[src/rtl/divider_pkg.sv]
// Shared widths and the tag that travels alongside each divide through the pipeline.
package divider_pkg;

  localparam int DIVIDEND       = 16;
  localparam int DIVISOR        = 8;
  localparam int MAX_REQUESTERS = 16;
  localparam int TAG_INDEX_W    = $clog2(MAX_REQUESTERS);

  typedef struct packed {
    logic                   valid;
    logic [TAG_INDEX_W-1:0] index;
    logic                   dbz;
  } div_tag_t;

endpackage

[src/rtl/divider_scheduler_arbiter.sv]
// Round-robin arbiter: combinational one-hot grant searched upward from a
// registered pointer that moves just past each accepted requester.
module rr_arbiter #(
  parameter  int N  = 4,
  localparam int IW = (N > 1) ? $clog2(N) : 1
) (
  input  logic          clock,
  input  logic          reset,
  input  logic [N-1:0]  request,
  input  logic          enable,
  input  logic          advance,
  output logic [N-1:0]  grant,
  output logic [IW-1:0] grant_index
);

  logic [IW-1:0] ptr_r;
  logic [IW-1:0] pos_s;
  logic          found_s;
  int            pos_int_s;

  // First active request at or after ptr (with wrap) wins
  always_comb begin
    grant       = '0;
    grant_index = '0;
    found_s     = 1'b0;
    pos_int_s   = 0;
    pos_s       = '0;
    for (int k = 0; k < N; k++) begin
      pos_int_s = int'(ptr_r) + k;
      if (pos_int_s >= N) begin
        pos_int_s = pos_int_s - N;
      end else begin
        pos_int_s = pos_int_s;
      end
      pos_s = IW'(pos_int_s);
      if (enable && !found_s && request[pos_s]) begin
        found_s     = 1'b1;
        grant_index = pos_s;
      end else begin
        found_s = found_s;
      end
    end
    if (found_s) begin
      grant[grant_index] = 1'b1;
    end else begin
      grant = '0;
    end
  end

  // Pointer register
  always_ff @(posedge clock or posedge reset) begin
    if (reset) begin
      ptr_r <= '0;
    end else if (advance) begin
      ptr_r <= (grant_index == IW'(N - 1)) ? '0 : grant_index + IW'(1);
    end
  end

endmodule

[src/rtl/divider_scheduler.sv]
// Shares one fixed-latency pipelined divider among several requesters, tagging
// each operation so its result returns to the issuer LATENCY+1 edges later.
module divider_scheduler #(
  parameter  int DIVIDEND   = divider_pkg::DIVIDEND,
  parameter  int DIVISOR    = divider_pkg::DIVISOR,
  parameter  int REQUESTERS = 4,
  parameter  int LATENCY    = 16,
  localparam int IFW        = $clog2(LATENCY + 3)
) (
  input  logic                           clock,
  input  logic                           reset,
  input  logic                           hold,
  input  logic [REQUESTERS-1:0]          req_valid,
  output logic [REQUESTERS-1:0]          req_ready,
  input  logic [REQUESTERS*DIVIDEND-1:0] req_dividend,
  input  logic [REQUESTERS*DIVISOR-1:0]  req_divisor,
  output logic [DIVIDEND-1:0]            div_dividend,
  output logic [DIVISOR-1:0]             div_divisor,
  input  logic [DIVIDEND-1:0]            div_quotient,
  input  logic [DIVISOR-1:0]             div_remainder,
  output logic [REQUESTERS-1:0]          rsp_valid,
  output logic [DIVIDEND-1:0]            rsp_quotient,
  output logic [DIVISOR-1:0]             rsp_remainder,
  output logic                           rsp_dbz,
  output logic [IFW-1:0]                 inflight,
  output logic                           busy
);

  import divider_pkg::*;

  localparam int IW = $clog2(REQUESTERS);

  logic [REQUESTERS-1:0] grant_s;
  logic [IW-1:0]         grant_index_s;
  logic                  accept_s;
  logic [DIVIDEND-1:0]   sel_dividend_s;
  logic [DIVISOR-1:0]    sel_divisor_s;
  div_tag_t              new_tag_s;
  div_tag_t              rsp_tag_s;
  div_tag_t              tag_r [0:LATENCY];
  logic [REQUESTERS-1:0] rsp_onehot_s;
  logic [IFW-1:0]        inflight_next_s;

  logic [DIVIDEND-1:0]   div_dividend_r;
  logic [DIVISOR-1:0]    div_divisor_r;
  logic [REQUESTERS-1:0] rsp_valid_r;
  logic [DIVIDEND-1:0]   rsp_quotient_r;
  logic [DIVISOR-1:0]    rsp_remainder_r;
  logic                  rsp_dbz_r;
  logic [IFW-1:0]        inflight_r;
  logic                  busy_r;

  rr_arbiter #(.N(REQUESTERS)) u_arbiter (
    .clock       (clock),
    .reset       (reset),
    .request     (req_valid),
    .enable      (!hold),
    .advance     (accept_s),
    .grant       (grant_s),
    .grant_index (grant_index_s)
  );

  // A grant only exists for a valid request, so any grant is an accept
  assign accept_s  = |grant_s;
  assign req_ready = grant_s;
  assign rsp_tag_s = tag_r[LATENCY];

  // Select the granted requester's operands and build its tag
  always_comb begin
    sel_dividend_s  = req_dividend[grant_index_s*DIVIDEND +: DIVIDEND];
    sel_divisor_s   = req_divisor[grant_index_s*DIVISOR +: DIVISOR];
    new_tag_s.valid = accept_s;
    new_tag_s.index = TAG_INDEX_W'(grant_index_s);
    new_tag_s.dbz   = accept_s && (sel_divisor_s == '0);
  end

  // Operand registers feeding the divider; they hold between accepts
  always_ff @(posedge clock or posedge reset) begin
    if (reset) begin
      div_dividend_r <= '0;
      div_divisor_r  <= '0;
    end else if (accept_s) begin
      div_dividend_r <= sel_dividend_s;
      div_divisor_r  <= sel_divisor_s;
    end
  end

  // Tag pipeline, one stage deeper than the divider so it lines up with the capture edge
  always_ff @(posedge clock or posedge reset) begin
    if (reset) begin
      for (int s = 0; s <= LATENCY; s++) begin
        tag_r[s] <= '0;
      end
    end else begin
      tag_r[0] <= new_tag_s;
      for (int s = 1; s <= LATENCY; s++) begin
        tag_r[s] <= tag_r[s-1];
      end
    end
  end

  // One-hot response strobe at the returning tag's index
  always_comb begin
    rsp_onehot_s = '0;
    if (rsp_tag_s.valid) begin
      rsp_onehot_s[rsp_tag_s.index[IW-1:0]] = 1'b1;
    end else begin
      rsp_onehot_s = '0;
    end
  end

  // Response registers; divide-by-zero overrides the divider's output
  always_ff @(posedge clock or posedge reset) begin
    if (reset) begin
      rsp_valid_r     <= '0;
      rsp_quotient_r  <= '0;
      rsp_remainder_r <= '0;
      rsp_dbz_r       <= 1'b0;
    end else if (rsp_tag_s.valid) begin
      rsp_valid_r <= rsp_onehot_s;
      rsp_dbz_r   <= rsp_tag_s.dbz;
      if (rsp_tag_s.dbz) begin
        rsp_quotient_r  <= '1;
        rsp_remainder_r <= '0;
      end else begin
        rsp_quotient_r  <= div_quotient;
        rsp_remainder_r <= div_remainder;
      end
    end else begin
      rsp_valid_r <= '0;
    end
  end

  // Occupancy: accept adds, response removes, both together cancel
  always_comb begin
    case ({accept_s, rsp_tag_s.valid})
      2'b10:   inflight_next_s = inflight_r + IFW'(1);
      2'b01:   inflight_next_s = inflight_r - IFW'(1);
      default: inflight_next_s = inflight_r;
    endcase
  end

  // Occupancy registers
  always_ff @(posedge clock or posedge reset) begin
    if (reset) begin
      inflight_r <= '0;
      busy_r     <= 1'b0;
    end else begin
      inflight_r <= inflight_next_s;
      busy_r     <= (inflight_next_s != '0);
    end
  end

  assign div_dividend  = div_dividend_r;
  assign div_divisor   = div_divisor_r;
  assign rsp_valid     = rsp_valid_r;
  assign rsp_quotient  = rsp_quotient_r;
  assign rsp_remainder = rsp_remainder_r;
  assign rsp_dbz       = rsp_dbz_r;
  assign inflight      = inflight_r;
  assign busy          = busy_r;

endmodule

[config.mk]
export PLATFORM = ihp-sg13g2
export DESIGN_NAME = divider_scheduler
export DESIGN_NICKNAME = d
export VERILOG_FILES = /design/src/rtl/divider_pkg.sv /design/src/rtl/divider_scheduler_arbiter.sv /design/src/rtl/divider_scheduler.sv
export SDC_FILE = /design/constraint.sdc
export NUM_CORES = 1
export LEC_CHECK = 0
export BUFFER_PORTS_ARGS = -buffer_cell sg13g2_buf_2
export CORE_MARGIN = 20
export CORE_UTILIZATION = 47
export DETAILED_ROUTE_END_ITERATION = 8
export HOLD_SLACK_MARGIN = 0.08
export PLACE_DENSITY_LB_ADDON = 0.12
export RECOVER_POWER = 25
export SYNTH_ARGS = -nofsm -noshare
export SYNTH_HDL_FRONTEND = slang
export SYNTH_SLANG_ARGS = --single-unit
[constraint.sdc]
create_clock -name clock -period 6.7 [get_ports clock]
set_input_delay 0.335 -clock clock [delete_from_list [all_inputs] [get_ports clock]]
set_output_delay 0.335 -clock clock [all_outputs]
set_load 0.02 [all_outputs]
# --- Word-level counts from Yosys, hierarchy flattened ---
# Index checks and enable logic that the tools add are counted.
# Widths: inputs -> output; s select.
op_classes:
  n_addsub: 10
  shifts: 2
  eq_ne: 3
  reduce_logical: 17
  mux: 30
  magnitude_cmp: 12
op_table:
  columns: ["op", "count"]
  rows:
  - ["$shiftx 64x7->16", 1]
  - ["$shiftx 32x6->8", 1]
  - ["$lt 2x3->1 const B", 6]
  - ["$mux 2", 9]
  - ["$mux 16", 1]
  - ["$logic_and 1x1->1", 10]
  - ["$mux 1", 10]
  - ["$pmux 5 s2", 1]
  - ["$ge 3x3->1 const B", 3]
  - ["$bmux 1 s2", 4]
  - ["$logic_not 8->1", 1]
  - ["$mux 4", 2]
  - ["$mux 8", 1]
  - ["$sub 2x1->2 const B", 4]
  - ["$add 2x2->3 const B", 2]
  - ["$add 5x1->5 const B", 1]
  - ["$reduce_bool 5->1", 1]
  - ["$sub 5x1->5 const B", 1]
  - ["$demux 1 s2", 2]
  - ["$eq 2x2->1 const B", 2]
  - ["$ge 2x1->1 const B", 2]
  - ["$logic_not 1->1", 4]
  - ["$reduce_or 4->1", 1]
  - ["$add 2x1->3 const B", 1]
  - ["other kinds (3)", 3]
word_totals:
  inputBits: 127
  reg_bits: 129
  word_cells: 134
  output_inout_bits: 63

# --- Logic depth before layout (Yosys ltp) ---
# Gate-level depths: netlist of the first run.
logic_depth:
  depth_word: 27
  mapped_depth: 10
  mapped_depth_nobuf: 7

# --- By module ---
# A second synthesis of the first run with hierarchy kept.
unflattened:
  cells_unflattened: 357
  hier_area_um2: 9435.7
by_module_without_submodules:
  columns: ["module", "area_each_um2", "seq_area_each_um2", "cells_per_inst", "n_inst"]
  rows:
  - ["divider_scheduler", 8728.2, 6221.6, 299, 1]
  - ["rr_arbiter", 707.6, 98.0, 58, 1]

# --- Worst setup path before layout of the first run ---
# No wires, ideal clock.
synth_timing:
  path_kind: "input-to-output"
  startpoint: "in req_valid[3]"
  endpoint: "out req_ready[0]"
  required_time_ns: 6.365
  path_buffers: 2
  stages: 7
  setup_slack_ns: 5.151
  arrival_time_ns: 1.214
  path_cell_list: "mux4_1 -> nor2b_2 -> nor4_2 -> a21o_2 -> buf_8 -> buf_8 -> nor3_1"
synth_between:
  elab_chain_cells: 21
  word_cells_on_any_way: 32
  classes_between: "order compare (2); mux (19); reduce/logical (11)"
synth_rtl:
  columns: ["item", "line_no", "rtl"]
  rows:
  - ["from (decl)", "divider_scheduler.sv:13", "input logic [REQUESTERS-1:0] req_valid,"]
  - ["$bmux 1 s2", "divider_scheduler_arbiter.sv:36", "if (enable && !found_s && request[pos_s]) begin"]
  - ["$mux 1 (not written as such)", "divider_scheduler_arbiter.sv:36", null]
  - ["$logic_and 1x1->1", "divider_scheduler_arbiter.sv:36", null]
  - ["$mux 1", "divider_scheduler_arbiter.sv:36", null]
  - ["$logic_not 1->1", "divider_scheduler_arbiter.sv:36", null]
  - ["$logic_and 1x1->1 (2 in series)", "divider_scheduler_arbiter.sv:36", null]
  - ["$mux 1", "divider_scheduler_arbiter.sv:36", null]
  - ["$logic_not 1->1", "divider_scheduler_arbiter.sv:36", null]
  - ["(+4 left out)", null, null]
  - ["$logic_and 1x1->1 (2 in series)", "divider_scheduler_arbiter.sv:36", null]
  - ["$mux 2 *", "divider_scheduler_arbiter.sv:36", null]
  - ["via grant_index_s[1]", "divider_scheduler.sv:34", "logic [IW-1:0] grant_index_s;"]
  - ["$lt 2x3->1 (not written as such) or $ge 2x1->1 (tied branches)", "divider_scheduler_arbiter.sv:44", "grant[grant_index] = 1'b1;"]
  - ["$logic_and 1x1->1 (not written as such)", "divider_scheduler_arbiter.sv:44", null]
  - ["$mux 1 (not written as such)", "divider_scheduler_arbiter.sv:44", null]
  - ["$demux 1 s2 *", "divider_scheduler_arbiter.sv:44", null]
  - ["$mux 4 *", "divider_scheduler_arbiter.sv:43", "if (found_s) begin"]
  - ["to (decl)", "divider_scheduler.sv:14", "output logic [REQUESTERS-1:0] req_ready,"]
# The timed path passes the listed nets; every way through them passes the cells marked *. The select of a mux whose other input is x is not followed.

# --- Worst setup path after layout of the first run ---
layout_timing:
  startpoint: "reg u_arbiter.ptr_r[0]"
  endpoint: "reg div_dividend_r[1] (netlist: div_dividend[1])"
layout_between:
  elab_chain_cells: 24
  word_cells_on_any_way: 49
  classes_between: "add/sub (7); order compare (6); shift (1); mux (23); reduce/logical (12)"
layout_rtl:
  columns: ["item", "line_no", "rtl"]
  rows:
  - ["from (decl)", "divider_scheduler_arbiter.sv:16", "logic [IW-1:0] ptr_r;"]
  - ["from (signal assigned)", "divider_scheduler_arbiter.sv:55", "ptr_r <= (grant_index == IW'(N - 1)) ? '0 : grant_index + IW'(1);"]
  - ["$ge 2x3->1 or $sub 2x1->2 (tied branches)", "divider_scheduler_arbiter.sv:30, divider_scheduler_arbiter.sv:31", null]
  - ["$mux 2", "divider_scheduler_arbiter.sv:30", "if (pos_int_s >= N) begin"]
  - ["$bmux 1 s2", "divider_scheduler_arbiter.sv:36", null]
  - ["$mux 1 (not written as such)", "divider_scheduler_arbiter.sv:36", null]
  - ["$logic_and 1x1->1", "divider_scheduler_arbiter.sv:36", null]
  - ["$mux 1", "divider_scheduler_arbiter.sv:36", null]
  - ["$logic_not 1->1", "divider_scheduler_arbiter.sv:36", null]
  - ["$logic_and 1x1->1 (2 in series)", "divider_scheduler_arbiter.sv:36", null]
  - ["(+6 left out)", null, null]
  - ["$logic_and 1x1->1 (2 in series)", "divider_scheduler_arbiter.sv:36", null]
  - ["$mux 2", "divider_scheduler_arbiter.sv:36", null]
  - ["$lt 2x3->1 (not written as such) or $ge 2x1->1 (tied branches)", "divider_scheduler_arbiter.sv:44", null]
  - ["$logic_and 1x1->1 (not written as such)", "divider_scheduler_arbiter.sv:44", null]
  - ["$mux 1 (not written as such)", "divider_scheduler_arbiter.sv:44", null]
  - ["$demux 1 s2", "divider_scheduler_arbiter.sv:44", null]
  - ["$mux 4", "divider_scheduler_arbiter.sv:43", null]
  - ["$reduce_or 4->1", "divider_scheduler.sv:64", "assign accept_s = |grant_s;"]
  - ["to (signal assigned)", "divider_scheduler.sv:83", "div_dividend_r <= sel_dividend_s;"]
  - ["to (decl)", "divider_scheduler.sv:44", "logic [DIVIDEND-1:0] div_dividend_r;"]
# Parallel ways exist; a longest one is shown, timed or not. The select of a mux whose other input is x is not followed.
# A chain may end at the register's enable or synchronous reset.

==> results of run 1 <==
state kept, by name, indices dropped and copies added (netlist names):
register         flops
rsp_quotient        16
rsp_valid            4
u_arbiter.ptr_r      2
tag_r               64
div_dividend        16
rsp_dbz              1
div_divisor          8
inflight             5
rsp_remainder        8
busy                 1
rsp_tag_s            4
metrics by stage:
stage,setup WS (ns),hold slack (ns)
after floorplan,3.95,0.184
after global placement,4.30,0.185
after detailed placement,4.25,0.184
after CTS,4.26,0.114
after global routing,4.12,0.119
final,4.26,0.142
cells in the final DEF, fill, tap and decap left out, types with 8 or more instances in the layout:
cell type	synthesis	routed
inv_1	46	47
nor2_1	8	8
nand2_1	8	8
a22oi_1	25	25
buf_16	2	16
dfrbpq_1	129	129
mux4_1	27	27
buf_2	1	189
buf_1	6	39
mux2_1	27	27
buf_8	6	33
per-layer routing:
layer	vias up	global-route usage [%]
Metal5	-	0
Metal4	0	0
Metal3	27	13.7
Metal1	1862	-
Metal2	1599	16.6
report_power, final:
group | internal (W) | switching (W) | total [W]
clock | 0.000706 | 0.000272 | 0.000979
combinational | 0.000269 | 0.000266 | 0.000536
sequential | 0.00134 | 0.0000732 | 0.00141
total | 0.00232 | 0.000612 | 0.00293
layout make-up:
cell class	instances	area (µm²)	share of cell area, %
multi-input combinational	149	2520	20.0
timing repair buffer	228	2000	15.8
clock buffer	49	1500	11.9
sequential	129	6320	50.1
clock inverter	1	5.44	0.0431
inverter	48	276	2.19
kinds of logic after synthesis:
group | synth area share [%]
compound gates | 4.28
xor+xnor | 1.23
buf+inv | 6.40
flops | 66.9
mux | 16.1
simple gates | 5.07
final timing paths:
| kind | from | slack [ns] | end |
|---|---|---|---|
| min in group asynchronous | reset | 0.27 | tag_r[14] |
| hold reg to reg | tag_r[74] | 0.19 | tag_r[68] |
| setup / recovery | u_arbiter.ptr_r[0] | 4.26 | div_dividend[1] |
| setup reg to reg | u_arbiter.ptr_r[0] | 4.26 | div_dividend[1] |
| hold / removal | div_quotient[6] | 0.14 | rsp_quotient[6] |
| max in group asynchronous | reset | 5.21 | div_dividend[9] |
worst reg2reg max path: stages (launching register included):
cell      delay (ns)
dfrbpq_1        0.27
inv_1           0.14
mux2_1          0.15
and2_1          0.08
or3_1           0.28
inv_8           0.05
buf_1           0.25
buf_1           0.26
buf_1           0.37
mux4_1          0.32
mux2_1          0.11
==> results.json, run 1 <==
{
  "status": "finished, violations left",
  "violations": "max-fanout violations",
  "synthDistinctLibCells": 33,
  "die_y_um": 182,
  "ios": 190,
  "peakVddDrop_mv": 1.45,
  "numPortBuffers": 189,
  "worst_ep_arrival_time_ns": 2.67,
  "insertion_delay_ns": 0.36,
  "clockBufferDepth": 3,
  "routed_wl_mm": 18.3,
  "yosysWarnings": 1,
  "synth_seq_area_share_pct": 66.9,
  "p_leak_nw": 530,
  "stdcell_area_mm2": 0.0126,
  "dp_hpwl_mm": 14.3,
  "cts_tree": "built",
  "cts_root_buf": "buf_8",
  "cp_data_required_time_ns": 6.94,
  "rsz0062_at_grt": "false",
  "syn_area_mm2": 0.00944,
  "post-cts-setup-buffer-count": 0,
  "grt-ovfl-total": 0,
  "place_area_mm2": 0.0111,
  "min_period_ns": 2.44,
  "placementRows": 36,
  "die-area_mm2": 0.0330,
  "ys.flop_type": "dfrbpq_1",
  "cts_buffers": 49,
  "via_per_inst": 5.77,
  "crit_cells": 10,
  "hold_violations": 0,
  "grt_max_degree": 17,
  "ant_nets": 0,
  "max_cap_viol_count": 0,
  "grt_pass1_vias": 4040,
  "p_per_area_mw_per_mm2": 232,
  "endpoint_kind": "register",
  "drt-metal2-wl_mm": 8.82,
  "syn_to_final_growth_pct": 33.7,
  "ys_seq_elements": 129,
  "synth_area_leaders": "dfrbpq_1 67%, mux4_1 11%, mux2_1 5.2%",
  "top_layer_used": "Metal4",
  "finalSetupTns_ns": 0,
  "crit_path_frequent_cell": "buf_1",
  "clk_pin_slew_ns": 0.03,
  "synth.top_cell.area_share_pct": 66.9,
  "grtUsageTotal_pct": 7.51,
  "initial_utilization_pct": 49.2,
  "wire_per_inst_um": 30.4,
  "synth_most_common_cell": "dfrbpq_1",
  "crit_chain": "inv_1, mux2_1, and2_1, or3_1, inv_8, buf_1, buf_1, buf_1, mux4_1, mux2_1",
  "reg2reg_depth": 10,
  "crit_fanout": 8,
  "worst_pin_slew_ns": 0.428,
  "grt_pass1_wl_mm": 28.0,
  "wl_metal4_um": 129,
  "htree_levels": 5,
  "tapCellCount": 0,
  "cp_slowest_stage_delay_ns": 0.37,
  "nets": 732,
  "crit_path_top_delay_cell": "buf_1",
  "synth_fp_nets": 471,
  "drt-pass1-iter-count": 4,
  "final-max-slew-violation-count": 0,
  "synth_common_cells": "129 x dfrbpq_1, 46 x inv_1, 27 x mux2_1, 27 x mux4_1, 25 x a22oi_1",
  "netlist_instances": 344,
  "avgSynthCellArea_um2": 27.4,
  "core-area_mm2": 0.0192,
  "antenna_found_initial": 0,
  "critPathKind": "reg -> reg",
  "fill_cells": 838,
  "die_x_um": 182,
  "final_util_pct": 65.7,
  "path_delay_family": "buffers and inverters",
  "antenna_cells": 0,
  "drc": 0,
  "cts_hold_buf": 0,
  "wl_metal3_mm": 9.39,
  "setup_viol": 0,
  "slew_headroom_pct": 82.9,
  "period_share_pct": 36.4,
  "post_cts_resized": 0,
  "drt_iter0_drc": 165,
  "startpoint_type": "register",
  "power.total_w": 0.00293,
  "layout.cells.non_filler": 604,
  "place_congestion": 0.643,
  "clock_sinks": 129,
  "hold_path_class": "in -> reg",
  "drive_above_1_share_pct": 40.4,
  "yosys.area.top_type": "dfrbpq_1",
  "whs_path_depth": 3,
  "path_buf_inv": 5,
  "dp_cells": 554,
  "num_vias": 3488,
  "clock.fmax_mhz": 410,
  "drv_fanout": 1,
  "clock_skew_ns": 0.00811
}
(Power assumes the default switching activity.)
==> inputs of run 2 (changes only) <==
Clock period 6.7 ns to 2.4 ns, I/O delays scaled along.
==> run 2 against run 1 <==
Register-to-register slack got worse by 3.9 ns. Critical path depth down 1. Sequential power rose to 2.8 times the previous value. Power rose to 2.8 times the previous value. The flow still finishes with violations (max-fanout violations). Critical endpoint is now req_ready[3].
==> results.json, run 2 (synthesis results as in run 1) <==
{
  "status": "finished, violations left",
  "violations": "max-fanout violations",
  "endpoint_kind": "output port",
  "syn_to_final_growth_pct": 39.1,
  "setup_viol": 0,
  "path_buf_inv": 5,
  "holdPathEnd": "div_dividend[2]",
  "placementRows": 36,
  "initial_utilization_pct": 49.2,
  "grt_max_degree": 17,
  "drv_fanout": 1,
  "crit_path_top_delay_cell": "or3_1",
  "insertion_delay_ns": 0.36,
  "max_cap_viol_count": 0,
  "htree_levels": 5,
  "antenna_found_initial": 0,
  "hold_violations": 0,
  "ios": 190,
  "drt_iter0_drc": 116,
  "slew_headroom_pct": 84.9,
  "die-area_mm2": 0.0330,
  "final_cell_mix": "190 x buf_2, 129 x dfrbpq_1, 47 x inv_1, 45 x buf_1, 33 x buf_8",
  "ff2ff_setup_slack_ns": 0.35,
  "dp_hpwl_mm": 14.4,
  "whs_path_depth": 3,
  "die_x_um": 182,
  "path_delay_family": "buffers and inverters",
  "startpoint_type": "register",
  "fill_cells": 801,
  "drt-pass1-iter-count": 4,
  "drive_above_1_share_pct": 38.3,
  "post-cts-setup-buffer-count": 0,
  "grtUsageTotal_pct": 8.01,
  "grt_pass1_wl_mm": 29.8,
  "p_per_area_mw_per_mm2": 628,
  "rsz0062_at_grt": "false",
  "nets": 767,
  "clock_skew_ns": 0.00660,
  "num_vias": 3707,
  "multi_input_area_mm2": 0.00252,
  "period_share_pct": 85.8,
  "cp_slowest_stage_delay_ns": 0.29,
  "core-area_mm2": 0.0192,
  "via_per_inst": 5.80,
  "routed_wl_mm": 19.5,
  "dp_cells": 561,
  "antenna_cells": 0,
  "final-max-slew-violation-count": 0,
  "largest_register_ffs": 64,
  "p_leak_nw": 510,
  "reg2reg_depth": 8,
  "min_period_ns": 2.06,
  "grt_pass1_vias": 4197,
  "layout_commonest_cell": "buf_2",
  "grt-ovfl-total": 0,
  "place_congestion": 0.647,
  "die_y_um": 182,
  "peakVddDrop_mv": 7.72,
  "crit_chain": "inv_1, mux2_1, and2_1, or3_1, inv_8, buf_1, buf_1, and2_1, buf_2",
  "top_register": "tag_r",
  "drc": 0,
  "clock.fmax_mhz": 486,
  "tapCellCount": 0,
  "min_from": "req_dividend[18]",
  "cts_buffers": 49,
  "clockBufferDepth": 3,
  "hold_path_class": "in -> reg",
  "numPortBuffers": 189,
  "r2r_start": "u_arbiter.ptr_r[0]",
  "clk_pin_slew_ns": 0.03,
  "holdWs_ns": 0.103,
  "wire_per_inst_um": 30.5,
  "cts_root_buf": "buf_8",
  "worst_ep_arrival_time_ns": 1.94,
  "r2r-end": "tag_r[96]",
  "critPathKind": "reg -> out",
  "ant_nets": 0,
  "finalSetupTns_ns": 0,
  "cp_data_required_time_ns": 2.28,
  "worst_pin_slew_ns": 0.378,
  "layout.cells.non_filler": 639,
  "register_area_mm2": 0.00632,
  "cts_tree": "built",
  "clock_sinks": 129,
  "crit_fanout": 7
}
[run 2: cell count changes in the layout (fill, tap and decap cells not counted)]
cell,delta
buf_2,+1
dlygate4sd3_1,+28
buf_1,+6
[run 2: area by class of cell]
cell class | count | area share, %
inverters | 48 | 2.10
clock buffers | 49 | 11.5
repair buffers | 263 | 19.1
multi-input cells | 149 | 19.2
flip-flops and latches | 129 | 48.1
clock inverters | 1 | 0.0415
[run 2: through the flow]
step / total power (W) / utilization (%) / setup slack (ns) / cell area (µm²)
finish: 0.00825 / 68.4 / 0.341 / 13100
detailed placement: 0.00550 / 58.1 / 0.536 / 11200
CTS: 0.00830 / 68.4 / 0.327 / 13100
global route: 0.00856 / 68.4 / 0.197 / 13100
global placement: 0.00548 / 58.1 / 0.591 / 11200
floorplan: 0.00498 / - / 0.943 / 9440
[run 2: routing by layer]
metal   GRT usage (%)  routed length [µm]  share of wire [%]  vias up
Metal5              0                   0                  0        -
Metal4         0.0135                 126               0.65        0
Metal3           14.2                9780                 50       42
Metal2           18.3                9600                 49     1730
Metal1              -                   -                  -     1935
[run 2: repair_timing]
| item | 4_1_cts | 5_1_grt |
|---|---|---|
| hold endpoints to repair | 25 | 0 |
| hold buffers | 28 | 0 |
| resized for setup | 0 | 0 |
[run 2: report_power, final]
| group | internal [W] | switching (W) |
|---|---|---|
| registers | 0.00374 | 0.000210 |
| logic | 0.000791 | 0.000768 |
| clock network | 0.00197 | 0.000767 |
[run 2: worst max-delay path by stage]
stage,slack [ns],cells past startpoint,from,end
after floorplan,0.94,1,reset,busy
after global placement,0.59,8,u_arbiter.ptr_r[0],div_dividend[8]
after detailed placement,0.54,8,u_arbiter.ptr_r[0],div_dividend[6]
after CTS,0.33,9,u_arbiter.ptr_r[0],req_ready[3]
after global routing,0.20,9,u_arbiter.ptr_r[0],req_ready[3]
final,0.34,9,u_arbiter.ptr_r[0],req_ready[3]
[run 2: worst reg2reg max path: stages (launching register included)]
cell	delay, ns
dfrbpq_1	0.27
mux4_1	0.26
nor2b_2	0.10
nor4_2	0.14
a21o_2	0.21
buf_1	0.19
mux4_1	0.18
dlygate4sd3_1	0.38
nor4_1	0.16
==> inputs of run 3 (changes only) <==
Settings changed: MAX_ROUTING_LAYER from default to Metal4, SKIP_CTS_REPAIR_TIMING from default to 1.
==> run 3 against run 2 <==
The flow still finishes with violations (max-fanout violations). Critical path depth is the same. Sequential power is essentially flat. Final cell count grew 0.16%. Power is essentially flat. Largest cell class unchanged. Highest routed layer unchanged.
==> results.json, run 3 (synthesis results as in run 1) <==
{
  "status": "finished, violations left",
  "violations": "max-fanout violations",
  "p_leak_nw": 509,
  "final_util_pct": 68.5,
  "placementRows": 36,
  "swShare_pct": 21.1,
  "cts_root_buf": "buf_8",
  "die_x_um": 182,
  "power.share.clock_pct": 33.1,
  "layout_commonest_cell": "buf_2",
  "drt-pass1-iter-count": 4,
  "endpoint_kind": "output port",
  "ios": 190,
  "critPathKind": "reg -> out",
  "drt-metal2-wl_mm": 9.51,
  "place_ws_ns": 0.536,
  "clock.fmax_mhz": 484,
  "startpoint_type": "register",
  "insertion_delay_ns": 0.36,
  "cts_buffers": 49,
  "drv_fanout": 1,
  "finalSetupTns_ns": 0,
  "grt_max_degree": 17,
  "layout.cells.non_filler": 640,
  "grtUsageTotal_pct": 10.6,
  "wl_metal3_mm": 9.81,
  "grt-ovfl-total": 0,
  "comb_power_share_pct": 19.0,
  "antenna_cells": 0,
  "cellInternalPower_w": 0.00650,
  "routed_wl_mm": 19.6,
  "nets": 768,
  "hold_path_class": "in -> reg",
  "clockBufferDepth": 3,
  "min_period_ns": 2.07,
  "drc": 0,
  "numPortBuffers": 189,
  "syn_to_final_growth_pct": 39.2,
  "core-area_mm2": 0.0192,
  "crit_fanout": 7,
  "largest_register_ffs": 64,
  "htree_levels": 5,
  "clk_pin_slew_ns": 0.03,
  "rsz0062_at_grt": "false",
  "antenna_found_initial": 0,
  "hold_violations": 0,
  "initial_utilization_pct": 49.2,
  "place_congestion": 0.816,
  "wire_per_inst_um": 30.6,
  "top_register": "tag_r",
  "worst_ep_arrival_time_ns": 1.95,
  "period_share_pct": 86.1,
  "max_cap_viol_count": 0,
  "p_per_area_mw_per_mm2": 627,
  "drive_above_1_share_pct": 38.3,
  "die-area_mm2": 0.0330,
  "slew_headroom_pct": 84.8,
  "ant_nets": 0,
  "clock_skew_ns": 0.00678,
  "grt_pass1_vias": 4096,
  "tapCellCount": 0,
  "final-max-slew-violation-count": 0,
  "final_cell_mix": "190 x buf_2, 129 x dfrbpq_1, 47 x inv_1, 45 x buf_1, 33 x buf_8",
  "die_y_um": 182,
  "p_switching_w": 0.00174,
  "peakVddDrop_mv": 7.70,
  "worst_pin_slew_ns": 0.382,
  "clock_sinks": 129,
  "cts_tree": "built",
  "num_vias": 3695,
  "grt_pass1_wl_mm": 28.3,
  "cp_data_required_time_ns": 2.28,
  "dp_cells": 561,
  "via_per_inst": 5.77,
  "worst_slack_ns": 0.333,
  "wl_metal4_um": 232,
  "setup_viol": 0,
  "dp_hpwl_mm": 14.4,
  "drt_iter0_drc": 107,
  "seqPwrFrac_pct": 47.9
}
run 3: critical path, cell delays in order (launching register included):
cell and delay, ns:
dfrbpq_1 0.27, inv_1 0.14, mux2_1 0.14, and2_1 0.08, or3_1 0.29, inv_8 0.06, buf_1 0.19, buf_1 0.18
and2_1 0.12, buf_2 0.10
run 3: stage by stage:
stage                     power [W]  hold slack, ns  instance area, µm²
final                       0.00824           0.102               13100
after detailed placement    0.00550           0.184               11200
after global placement      0.00548           0.184               11200
after floorplan             0.00498           0.184                9440
after global routing        0.00856          0.0834               13100
after CTS                   0.00826         -0.0971               12700
run 3: worst paths after layout:
check / from / to / slack (ns) / depth (start not counted)
worst min register to register: tag_r[12] / tag_r[6] / 0.19 / 0
worst max-delay path: u_arbiter.ptr_r[0] / req_ready[3] / 0.33 / 9
min in group asynchronous: reset / tag_r[26] / 0.18 / 3
worst max register to register: u_arbiter.ptr_r[0] / tag_r[96] / 0.36 / 8
max in group asynchronous: reset / rsp_quotient[13] / 1.61 / 5
worst min-delay path: req_dividend[21] / div_dividend[5] / 0.10 / 3
run 3: layout make-up:
cell class	instances	area (µm²)
clock buffers	49	1500
clock inverters	1	5.44
fillers	798	6060
inverters	48	276
multi-input cells	149	2520
flip-flops and latches	129	6320
repair buffers	264	2520
run 3: power groups by stage:
| stage | clock (W) | combinational [W] | sequential [W] |
|---|---|---|---|
| 6_report | 0.00273 | 0.00156 | 0.00395 |
| 5_1_grt | 0.00288 | 0.00168 | 0.00401 |
| 4_1_cts | 0.00277 | 0.00154 | 0.00396 |
| 3_5_place_dp | 0 | 0.00154 | 0.00397 |
| 3_3_place_gp | 0 | 0.00152 | 0.00396 |
| 2_1_floorplan | 0 | 0.000852 | 0.00413 |
run 3: per-layer routing:
| metal | vias to the layer above | GRT usage [%] | share of wire (%) |
|---|---|---|---|
| Metal5 | - | - | 0 |
| Metal4 | 0 | 0.0135 | 1.2 |
| Metal3 | 53 | 13.9 | 50 |
| Metal2 | 1705 | 16.8 | 49 |
| Metal1 | 1937 | - | - |
